**src/rtl/input_debouncer.sv**
```systemverilog
`default_nettype none
// ============================================================================
//  Module   : input_debouncer
//  Purpose  : 2-flop synchronizer plus counter-qualified debounce FSM that
//             turns a raw bouncy input into a clean registered level.
//             Optional abort counter: define DEBOUNCE_GLITCH_CNT_EN.
//  Revision : 1.0 - initial release
// ============================================================================
module input_debouncer #(
  parameter int STABLE_CYCLES = 4,
  parameter int CNT_W         = $clog2(STABLE_CYCLES + 1),
  parameter int GLITCH_W      = 8
) (
  input  logic                clk,
  input  logic                resetn,
  input  logic                din,
  output logic                dout,
  output logic                busy
`ifdef DEBOUNCE_GLITCH_CNT_EN
  ,
  output logic [GLITCH_W-1:0] glitch_cnt
`endif
);

  // Elaboration-time parameter sanity checks
  if ((STABLE_CYCLES < 2) || (STABLE_CYCLES > 65535)) begin : g_bad_stable_cycles
    $error("input_debouncer: STABLE_CYCLES must be in 2..65535");
  end
  if (CNT_W != $clog2(STABLE_CYCLES + 1)) begin : g_bad_cnt_w
    $error("input_debouncer: CNT_W is derived and must not be overridden");
  end
  if (GLITCH_W < 1) begin : g_bad_glitch_w
    $error("input_debouncer: GLITCH_W must be at least 1");
  end

  typedef enum logic [1:0] {
    ST_LOW   = 2'd0,
    ST_CHK_H = 2'd1,
    ST_HIGH  = 2'd2,
    ST_CHK_L = 2'd3
  } state_t;

  localparam logic [CNT_W-1:0] C_CNT_ZERO = '0;
  localparam logic [CNT_W-1:0] C_CNT_ONE  = CNT_W'(1);
  localparam logic [CNT_W-1:0] C_CNT_LAST = CNT_W'(STABLE_CYCLES - 1);

  logic             r_sync1;
  logic             r_sync2;
  logic             w_din_s;

  state_t           r_state;
  state_t           w_state_nxt;
  logic [CNT_W-1:0] r_cnt;
  logic [CNT_W-1:0] w_cnt_nxt;
  logic             r_dout;
  logic             r_busy;
  logic             w_dout_nxt;
  logic             w_busy_nxt;

  // Plain two-flop synchronizer; nothing may sit between the stages
  always_ff @(posedge clk or negedge resetn) begin
    if (!resetn) begin
      r_sync1 <= 1'b0;
      r_sync2 <= 1'b0;
    end else begin
      r_sync1 <= din;
      r_sync2 <= r_sync1;
    end
  end

  assign w_din_s = r_sync2;

  always_ff @(posedge clk or negedge resetn) begin
    if (!resetn) begin
      r_state <= ST_LOW;
      r_cnt   <= C_CNT_ZERO;
      r_dout  <= 1'b0;
      r_busy  <= 1'b0;
    end else begin
      r_state <= w_state_nxt;
      r_cnt   <= w_cnt_nxt;
      r_dout  <= w_dout_nxt;
      r_busy  <= w_busy_nxt;
    end
  end

  // cnt holds the number of qualifying samples already seen for a candidate
  always_comb begin
    w_state_nxt = r_state;
    w_cnt_nxt   = r_cnt;
    unique case (r_state)
      ST_LOW: begin
        if (w_din_s) begin
          w_state_nxt = ST_CHK_H;
          w_cnt_nxt   = C_CNT_ONE;
        end else begin
          w_cnt_nxt   = C_CNT_ZERO;
        end
      end
      ST_CHK_H: begin
        if (!w_din_s) begin
          w_state_nxt = ST_LOW;
          w_cnt_nxt   = C_CNT_ZERO;
        end else if (r_cnt == C_CNT_LAST) begin
          w_state_nxt = ST_HIGH;
          w_cnt_nxt   = C_CNT_ZERO;
        end else begin
          w_cnt_nxt   = r_cnt + C_CNT_ONE;
        end
      end
      ST_HIGH: begin
        if (!w_din_s) begin
          w_state_nxt = ST_CHK_L;
          w_cnt_nxt   = C_CNT_ONE;
        end else begin
          w_cnt_nxt   = C_CNT_ZERO;
        end
      end
      ST_CHK_L: begin
        if (w_din_s) begin
          w_state_nxt = ST_HIGH;
          w_cnt_nxt   = C_CNT_ZERO;
        end else if (r_cnt == C_CNT_LAST) begin
          w_state_nxt = ST_LOW;
          w_cnt_nxt   = C_CNT_ZERO;
        end else begin
          w_cnt_nxt   = r_cnt + C_CNT_ONE;
        end
      end
      default: begin
        w_state_nxt = ST_LOW;
        w_cnt_nxt   = C_CNT_ZERO;
      end
    endcase
  end

  // Outputs are decoded from the next state so they register with it
  assign w_dout_nxt = (w_state_nxt == ST_HIGH)  || (w_state_nxt == ST_CHK_L);
  assign w_busy_nxt = (w_state_nxt == ST_CHK_H) || (w_state_nxt == ST_CHK_L);

  assign dout = r_dout;
  assign busy = r_busy;

`ifdef DEBOUNCE_GLITCH_CNT_EN
  localparam logic [GLITCH_W-1:0] C_GLITCH_ONE = GLITCH_W'(1);

  logic                w_glitch;
  logic [GLITCH_W-1:0] r_glitch_cnt;

  assign w_glitch = ((r_state == ST_CHK_H) && !w_din_s) ||
                    ((r_state == ST_CHK_L) &&  w_din_s);

  // Saturating abort counter
  always_ff @(posedge clk or negedge resetn) begin
    if (!resetn) begin
      r_glitch_cnt <= '0;
    end else if (w_glitch && (r_glitch_cnt != {GLITCH_W{1'b1}})) begin
      r_glitch_cnt <= r_glitch_cnt + C_GLITCH_ONE;
    end
  end

  assign glitch_cnt = r_glitch_cnt;
`endif

endmodule
`default_nettype wire

```
**config.mk**
```make
export PLATFORM = asap7
export DESIGN_NAME = input_debouncer
export DESIGN_NICKNAME = d
export VERILOG_FILES = /design/src/rtl/input_debouncer.sv
export SDC_FILE = /design/constraint.sdc
export NUM_CORES = 1
export LEC_CHECK = 0
export BUFFER_PORTS_ARGS = -buffer_cell BUFx2_ASAP7_75t_R
export CORE_AREA = 1 1 5.1 5.3
export CORNER = BC
export DETAILED_ROUTE_END_ITERATION = 6
export DIE_AREA = 0 0 6.1 6.3
export PLACE_DENSITY = 0.56
export SYNTH_ARGS = -nofsm -noshare
export SYNTH_HDL_FRONTEND = slang
export SYNTH_SLANG_ARGS = --single-unit
```
**constraint.sdc**
```tcl
# times in ps, capacitances in fF
create_clock -name clk -period 100 [get_ports clk]
set_input_delay 20 -clock clk [delete_from_list [all_inputs] [get_ports clk]]
set_output_delay 20 -clock clk [all_outputs]
set_load 2 [all_outputs]
```
==> results.json, run 1 <==
{
  "status": "complete, but fails checks",
  "violations": "setup timing",
  "fp.dieW_um": 6.10,
  "hold-path-endpoint": "r_sync1$_DFF_PN0_",
  "async_flop_share_pct": 100,
  "fin_skew_ps": 1.50,
  "fmax_mhz": 8000,
  "start_util_pct": 25.2,
  "startpoint": "dout$_DFF_PN0_",
  "power_switching_share_pct": 31.8,
  "utilization_pct": 40.4,
  "period_minus_slack_ps": 125,
  "synth.largest_area_cell": "DFFASRHQNx1",
  "viasPerCell": 3.79,
  "yosysMostFrequentCell": "DFFASRHQNx1",
  "yosys_warnings": 1,
  "port_buffers": 4,
  "cts_buffers": 3,
  "crit_path_end_kind": "output port",
  "seq_area_um2": 2.65,
  "dp_hpwl_um": 47,
  "gr-total-overflow": 0,
  "cts_tree": "done",
  "critPathKind": "reg -> out",
  "ys_seq_area_share_pct": 64.3,
  "synth_area_leaders": "DFFASRHQNx1 (64%), XOR2x1 (4.2%), XOR2x2 (3.9%)",
  "route.detailed.drc": 0,
  "dr.pass1.iters": 2,
  "max-cap-violations": 0,
  "p_total_uw": 492,
  "fin_cells": 76,
  "synth_cells": 23,
  "grt_max_degree": 8,
  "min_from": "din",
  "ir_drop_mv": 12.3,
  "first_iter_violations": 3,
  "cts.clk_slew.worst_paths_ps": 11,
  "fin_tns_setup_ps": -121,
  "dpl_worst_slack_ps": -13.1,
  "synth-seq-cells": 7,
  "p_switching_uw": 157,
  "cp_num_buf_inv": 3,
  "relSlewSlack_pct": 89.0,
  "r2r_cells": 3,
  "final_common_cell": "BUFx2",
  "nets": 50,
  "via_count": 288,
  "p_seq_share_pct": 34.9,
  "synth_top_cell_area_share_pct": 64.3,
  "yosys.cell_types.count": 15,
  "placed_area_um2": 5.73,
  "routed_wirelength_um": 65,
  "synthFlopType": "DFFASRHQNx1",
  "ioPinCount": 5,
  "dieHeight_um": 6.30,
  "worstMarginPinSlew_ps": 35.1,
  "multi_input_area_um2": 1.24,
  "arrival_ps": 105,
  "htree_levels": 1,
  "place_congestion": 0.477,
  "fillers": 89,
  "min_path_type": "in -> reg",
  "layout_common_cells": "BUFx2 (9), BUFx3 (8), DFFASRHQNx1 (7), TIEHIx1 (7)",
  "whs_ps": 3.06,
  "rows": 15,
  "avgSynthCellArea_um2": 0.179,
  "diodes": 0,
  "pwr-share-clk_pct": 18.8,
  "post-route-period-util_pct": 125,
  "grt_first_pass_wirelength_um": 111,
  "hold_violations": 0,
  "holdPathStages": 2,
  "cp_top_family": "flip-flops",
  "powerDensity_nw_per_um2": 74200,
  "coreArea_um2": 16.4,
  "crit_top_cell": "BUFx3",
  "timing.rr.start": "dout$_DFF_PN0_",
  "grt_pass1_vias": 286,
  "pwr-share-comb_pct": 46.4,
  "rrSetupSlack_ps": -21,
  "rsz0062_at_grt": "yes",
  "finalSetupViolations": 7,
  "max_stage_delay_ps": 43,
  "track_usage_pct": 2.59,
  "design_area_um2": 6.63,
  "power_leakage_nw": 2.75,
  "cp_slowest_cell": "DFFASRHQNx1",
  "r2r-end": "r_cnt[2]$_DFF_PN0_",
  "maxSlewViolCount": 0,
  "clockBufferDepth": 2,
  "root_buffer": "BUFx2",
  "dp_cells": 65,
  "mappedNetlistArea_um2": 4.13,
  "worst_ep_required_time_ps": 80,
  "area_delta_synth_final_pct": 60.8,
  "cts_sinks": 7,
  "synth_common_cells": "DFFASRHQNx1 (7), INVx1 (3)",
  "die-area_um2": 38.4,
  "wl_per_cell_um": 0.855,
  "worstSkewPairLatency_ps": 28,
  "worstSetupStartpointType": "flop",
  "path_max_fanout": 2,
  "finalWorstSetupSlack_ps": -25.0,
  "final_antenna_net_count": 0,
  "crit_chain": "BUFx3 > INVx2 > BUFx3",
  "intPower_uw": 335,
  "drive_gt1_share_pct": 54.3
}
-- routing by layer --
layer	up-vias	routed length [um]	part of all wire [%]	global-route usage (%)
M2	159	25	38	4.69
M6	0	0	0	0
M4	7	5	7.7	1.61
M1	110	-	-	-
M7	-	0	0	0
M5	0	5	7.7	3.05
M3	12	28	43	3.82
-- kinds of logic (layout without fill, tap and decap cells) --
kind of cell / count (synthesis) / count (layout) / share of synthesized area, %
flip-flops: 7 / 7 / 64.3
other: 1 / 7 / 1.06
AND/OR/NAND/NOR: 7 / 7 / 16.6
AO/OA/AOI/OAI: 2 / 2 / 5.30
XOR/XNOR: 2 / 2 / 8.13
buffers and inverters: 4 / 21 / 4.59
-- final cells by class --
type                       count  area share (%)
inverter                       4            3.08
timing repair buffer          13            16.0
multi-input combinational     11            18.7
tap                           30            13.2
sequential                     7            40.0
clock buffer                   4            4.40
tie                            7            4.62
-- flip-flops by register name, summed over array words and instances (netlist names) --
name / cells
dout: 1
r_state: 1
r_sync2: 1
r_sync1: 1
r_cnt: 3
-- power by group through the flow --
stage | Sequential (mW) | Combinational [mW] | Clock, mW
after floorplan | 0.179 | 0.108 | 0
after global placement | 0.177 | 0.163 | 0
after detailed placement | 0.178 | 0.165 | 0
after CTS | 0.171 | 0.230 | 0.0943
after global routing | 0.174 | 0.238 | 0.0984
final | 0.171 | 0.228 | 0.0924
-- worst max path at each step --
| stage | end | slack [ps] | cells after the start |
|---|---|---|---|
| floorplan | r_cnt[2]$_DFF_PN0_ | -12 | 2 |
| global placement | dout$_DFF_PN0_ | -13 | 4 |
| detailed placement | r_cnt[1]$_DFF_PN0_ | -13 | 2 |
| CTS | dout | -25 | 3 |
| global route | dout | -28 | 3 |
| finish | dout | -25 | 3 |
-- what timing repair did --
action / CTS / global route
hold endpoints to repair: 8 / 0
endpoints found under the setup margin: 7 / 7
hold buffers: 3 / 0
pin swaps: 3 / 1
resized for setup: 3 / 0
setup buffers: 4 / 0
Note: power is estimated with default switching activity, not from simulation.
==> run 2, diff against run 1 <==
Settings changed: TNS_END_PERCENT from default to 20.
==> run 2 against run 1 <==
  * The flow still finishes with violations (setup timing)
  * Global-route usage grew 0.13 points
  * Total power shrank 4.5%
  * Sequential cell count is the same
  * Worst setup slack gained 0.19 ps
  * Critical path type unchanged
  * Critical endpoint unchanged
  * Largest power group unchanged
==> results.json, run 2 (synthesis results as in run 1) <==
{
  "status": "complete, but fails checks",
  "violations": "setup timing",
  "crit_path_end_kind": "output port",
  "maxSlewViolCount": 0,
  "dr.pass1.iters": 2,
  "multi_input_area_um2": 1.24,
  "utilization_pct": 39.4,
  "critPathKind": "reg -> out",
  "worstSkewPairLatency_ps": 27,
  "cts_buffers": 3,
  "worstMarginPinSlew_ps": 37.9,
  "final_antenna_net_count": 0,
  "min_path_type": "in -> reg",
  "ir_drop_mv": 11.2,
  "routed_wirelength_um": 67,
  "port_buffers": 4,
  "final_common_cell": "BUFx2",
  "fillers": 91,
  "nets": 48,
  "dp_hpwl_um": 54.2,
  "largest_reg_flops": 3,
  "finalWorstSetupSlack_ps": -24.8,
  "max-cap-violations": 0,
  "cts_sinks": 7,
  "route.detailed.drc": 0,
  "period_minus_slack_ps": 125,
  "fin_skew_ps": 1.20,
  "dieHeight_um": 6.30,
  "place_congestion": 0.479,
  "area_delta_synth_final_pct": 56.5,
  "rsz0062_at_grt": "yes",
  "powerDensity_nw_per_um2": 72700,
  "finalSetupViolations": 7,
  "hold_violations": 0,
  "root_buffer": "BUFx2",
  "seq_area_um2": 2.65,
  "track_usage_pct": 2.72,
  "intPower_uw": 316,
  "fin_cells": 74,
  "relSlewSlack_pct": 88.1,
  "grt_first_pass_wirelength_um": 119,
  "viasPerCell": 3.91,
  "cts_tree": "done",
  "p_total_uw": 470,
  "layout_common_cells": "BUFx2 (9), DFFASRHQNx1 (7), TIEHIx1 (7)",
  "dp_cells": 64,
  "worst_ep_required_time_ps": 80,
  "via_count": 289,
  "fp.dieW_um": 6.10,
  "ioPinCount": 5,
  "clockBufferDepth": 2,
  "p_seq_share_pct": 36.8,
  "worstSetupStartpointType": "flop",
  "whs_ps": 3.59,
  "drive_gt1_share_pct": 52.3,
  "grt_pass1_vias": 301,
  "start_util_pct": 25.2,
  "dpl_worst_slack_ps": -14.8,
  "path_max_fanout": 2,
  "arrival_ps": 105,
  "die-area_um2": 38.4,
  "wl_per_cell_um": 0.905,
  "coreArea_um2": 16.4,
  "regMostFlops": "r_cnt",
  "p_switching_uw": 153,
  "htree_levels": 1,
  "grt_max_degree": 8,
  "post-route-period-util_pct": 125,
  "power_leakage_nw": 2.62,
  "diodes": 0,
  "power_switching_share_pct": 32.7,
  "gr-total-overflow": 0,
  "pwr-share-comb_pct": 43.9,
  "rows": 15,
  "pwr-share-clk_pct": 19.3,
  "fmax_mhz": 8010,
  "cts.clk_slew.worst_paths_ps": 11,
  "first_iter_violations": 5
}
run 2: area by class of cell:
| class | instances | area share, % |
|---|---|---|
| Sequential cell | 7 | 41.1 |
| Multi-Input combinational cell | 11 | 19.2 |
| Timing Repair Buffer | 11 | 13.8 |
| Tap cell | 30 | 13.5 |
| Tie cell | 7 | 4.74 |
| Clock buffer | 4 | 4.51 |
| Inverter | 4 | 3.16 |
run 2: critical path, cell delays in order, from the launching register on:
cell and delay [ps]:
DFFASRHQNx1 43, BUFx3 18, INVx2 5, BUFx3 12
run 2: metrics by stage:
step,cell area (um^2),setup TNS (ps)
4_1_cts,6.46,-118
2_1_floorplan,4.39,-34.6
6_report,6.46,-118
5_1_grt,6.46,-139
3_5_place_dp,5.64,-49.9
3_3_place_gp,5.64,-38.5
run 2: repair_timing:
item                       CTS  global route
pin swaps                    2             0
gates resized for setup      3             0
hold endpoints to repair     8             0
gates cloned                 0             0
setup buffers                3             0
setup endpoints to repair    7             7
hold buffers                 3             0
run 2: final timing paths:
path                                        start                  to  slack [ps]  cells past startpoint
worst min-delay path                          din   r_sync1$_DFF_PN0_           4                      2
worst max register to register     dout$_DFF_PN0_  r_cnt[2]$_DFF_PN0_         -20                      3
worst min register to register  r_sync1$_DFF_PN0_   r_sync2$_DFF_PN0_          32                      1
worst max-delay path               dout$_DFF_PN0_                dout         -25                      3
max in group asynchronous                  resetn  r_cnt[1]$_DFF_PN0_          77                      3
min in group asynchronous                  resetn  r_cnt[0]$_DFF_PN0_          11                      3
run 2: power by group through the flow:
stage                     Combinational (mW)  Clock, mW  Sequential (mW)
after floorplan                        0.108          0            0.179
after global placement                 0.152          0            0.177
after detailed placement               0.154          0            0.180
after CTS                              0.208     0.0927            0.173
after global routing                   0.215     0.0966            0.176
final                                  0.206     0.0908            0.173
run 2: routing by layer:
metal  part of all wire (%)  global-route usage (%)  routed length, um
M7                        0                       0                  0
M6                        0                       0                  0
M5                      7.5                    2.72                  5
M4                      6.0                    1.03                  4
M3                       49                    5.21                 33
M2                       34                    4.47                 23
==> run 3, diff against run 2 <==
Settings changed: TNS_END_PERCENT 20 to 30.
==> run 3 against run 2 <==
  * The flow still finishes with violations (setup timing)
  * Maximum frequency about the same
  * Non-clock buffer count increased by 1
  * Sequential share of layout area decreased by 0.55 points
  * Sequential power about the same
  * Die area unchanged
  * Critical path type unchanged
  * Largest power group unchanged
==> results.json, run 3 (synthesis results as in run 1) <==
{
  "cp_top_family": "flip-flops",
  "finalWorstSetupSlack_ps": -24.9,
  "htree_levels": 1,
  "worst_ep_required_time_ps": 80,
  "nets": 49,
  "cts.clk_slew.worst_paths_ps": 11,
  "dr_wl_m4_um": 3,
  "largest_reg_flops": 3,
  "place_congestion": 0.479,
  "first_iter_violations": 4,
  "ir_drop_mv": 11.3,
  "route.detailed.drc": 0,
  "viasPerCell": 3.97,
  "maxSlewViolCount": 0,
  "power_leakage_nw": 2.68,
  "track_usage_pct": 2.82,
  "r2r_cells": 3,
  "layout_common_cells": "BUFx2 (9), DFFASRHQNx1 (7), TIEHIx1 (7), BUFx3 (7)",
  "cts_sinks": 7,
  "timing.rr.start": "dout$_DFF_PN0_",
  "hold-path-endpoint": "r_sync1$_DFF_PN0_",
  "fp.dieW_um": 6.10,
  "r2r-end": "r_cnt[2]$_DFF_PN0_",
  "holdPathStages": 2,
  "finalSetupViolations": 7,
  "dp_hpwl_um": 54.2,
  "die-area_um2": 38.4,
  "worstSkewPairLatency_ps": 27,
  "min_path_type": "in -> reg",
  "p_total_uw": 483,
  "dr.pass1.iters": 2,
  "cts_tree": "done",
  "port_buffers": 4,
  "area_delta_synth_final_pct": 58.7,
  "routed_wirelength_um": 70,
  "hold_violations": 0,
  "gr-total-overflow": 0,
  "worstSetupStartpointType": "flop",
  "drt-m2-wl_um": 26,
  "max-cap-violations": 0,
  "crit_chain": "BUFx3 > INVx2 > BUFx3",
  "design_area_um2": 6.55,
  "diodes": 0,
  "violations": "setup timing",
  "path_max_fanout": 2,
  "relSlewSlack_pct": 88.2,
  "crit_top_cell": "BUFx3",
  "arrival_ps": 105,
  "cp_num_buf_inv": 3,
  "root_buffer": "BUFx2",
  "wl_m3_um": 35,
  "fin_skew_ps": 1.20,
  "rsz0062_at_grt": "yes",
  "max_stage_delay_ps": 43,
  "path_depth": 3,
  "drive_gt1_share_pct": 53.3,
  "rows": 15,
  "coreArea_um2": 16.4,
  "dp_cells": 64,
  "period_minus_slack_ps": 125,
  "clockBufferDepth": 2,
  "cp_slowest_cell": "DFFASRHQNx1",
  "wl_per_cell_um": 0.933,
  "via_count": 298,
  "start_util_pct": 25.2,
  "status": "complete, but fails checks",
  "final_common_cell": "BUFx2",
  "cts_buffers": 3,
  "critPathKind": "reg -> out",
  "min_from": "din",
  "post-route-period-util_pct": 125,
  "routed.top_layer": "M5",
  "final_antenna_net_count": 0,
  "grt_pass1_vias": 310,
  "utilization_pct": 39.9,
  "grt_max_degree": 8,
  "placed_area_um2": 5.64,
  "worstMarginPinSlew_ps": 37.9,
  "fmax_mhz": 8010,
  "crit_path_end_kind": "output port",
  "dieHeight_um": 6.30,
  "ioPinCount": 5,
  "powerDensity_nw_per_um2": 73800,
  "grt_first_pass_wirelength_um": 123,
  "fin_cells": 75,
  "regMostFlops": "r_cnt",
  "rrSetupSlack_ps": -21
}
run 3: cell types whose count changed in the layout (fill, tap and decap cells not counted):
cell,previous run,this run
BUFx3,6,7
run 3: metrics by stage:
step	hold WS, ps	worst slack (ps)	TNS, ps
3_3_place_gp	21.2	-12.5	-38.5
5_1_grt	2.42	-29.0	-136
4_1_cts	3.14	-25.3	-115
3_5_place_dp	21.2	-14.8	-49.9
6_report	3.59	-24.9	-116
2_1_floorplan	3.10	-11.6	-34.6
run 3: worst max path at each step:
stage | startpoint | slack (ps) | to
6_report | dout$_DFF_PN0_ | -25 | dout
5_1_grt | dout$_DFF_PN0_ | -29 | dout
4_1_cts | dout$_DFF_PN0_ | -25 | dout
3_5_place_dp | r_cnt[0]$_DFF_PN0_ | -15 | r_cnt[1]$_DFF_PN0_
3_3_place_gp | r_cnt[0]$_DFF_PN0_ | -13 | r_cnt[1]$_DFF_PN0_
2_1_floorplan | dout$_DFF_PN0_ | -12 | r_cnt[2]$_DFF_PN0_
run 3: power by group:
part | internal, mW | switching, mW
clock | 0.0526 | 0.0382
combinational | 0.136 | 0.0840
sequential | 0.138 | 0.0353
total | 0.326 | 0.158
run 3: worst reg2reg max path, delay by kind of cell, from the launching register on:
| family | cells | stage delay, ps |
|---|---|---|
| simple gates | 1 | 28 |
| flops | 1 | 43 |
| buf+inv | 1 | 16 |
| xor+xnor | 1 | 20 |
run 3: per-layer routing:
metal | global-route usage, % | vias to the layer above
M3 | 5.53 | 12
M4 | 1.03 | 7
M7 | 0 | -
M2 | 4.58 | 172
M6 | 0 | 0
M1 | - | 107
M5 | 2.72 | 0
run 3: repair_timing:
item,in CTS,in global routing
hold buffers,3,0
hold endpoints to repair,8,0
pin swaps,2,0
setup buffers,4,0
endpoints found under the setup margin,7,7
resized for setup,3,0
run 3: area by class of cell:
cell class | count | area [um^2]
Tap cell | 30 | 0.875
Multi-Input combinational cell | 11 | 1.24
Timing Repair Buffer | 12 | 0.977
Fill cell | 91 | 9.86
Inverter | 4 | 0.204
Clock buffer | 4 | 0.292
Sequential cell | 7 | 2.65
Tie cell | 7 | 0.306
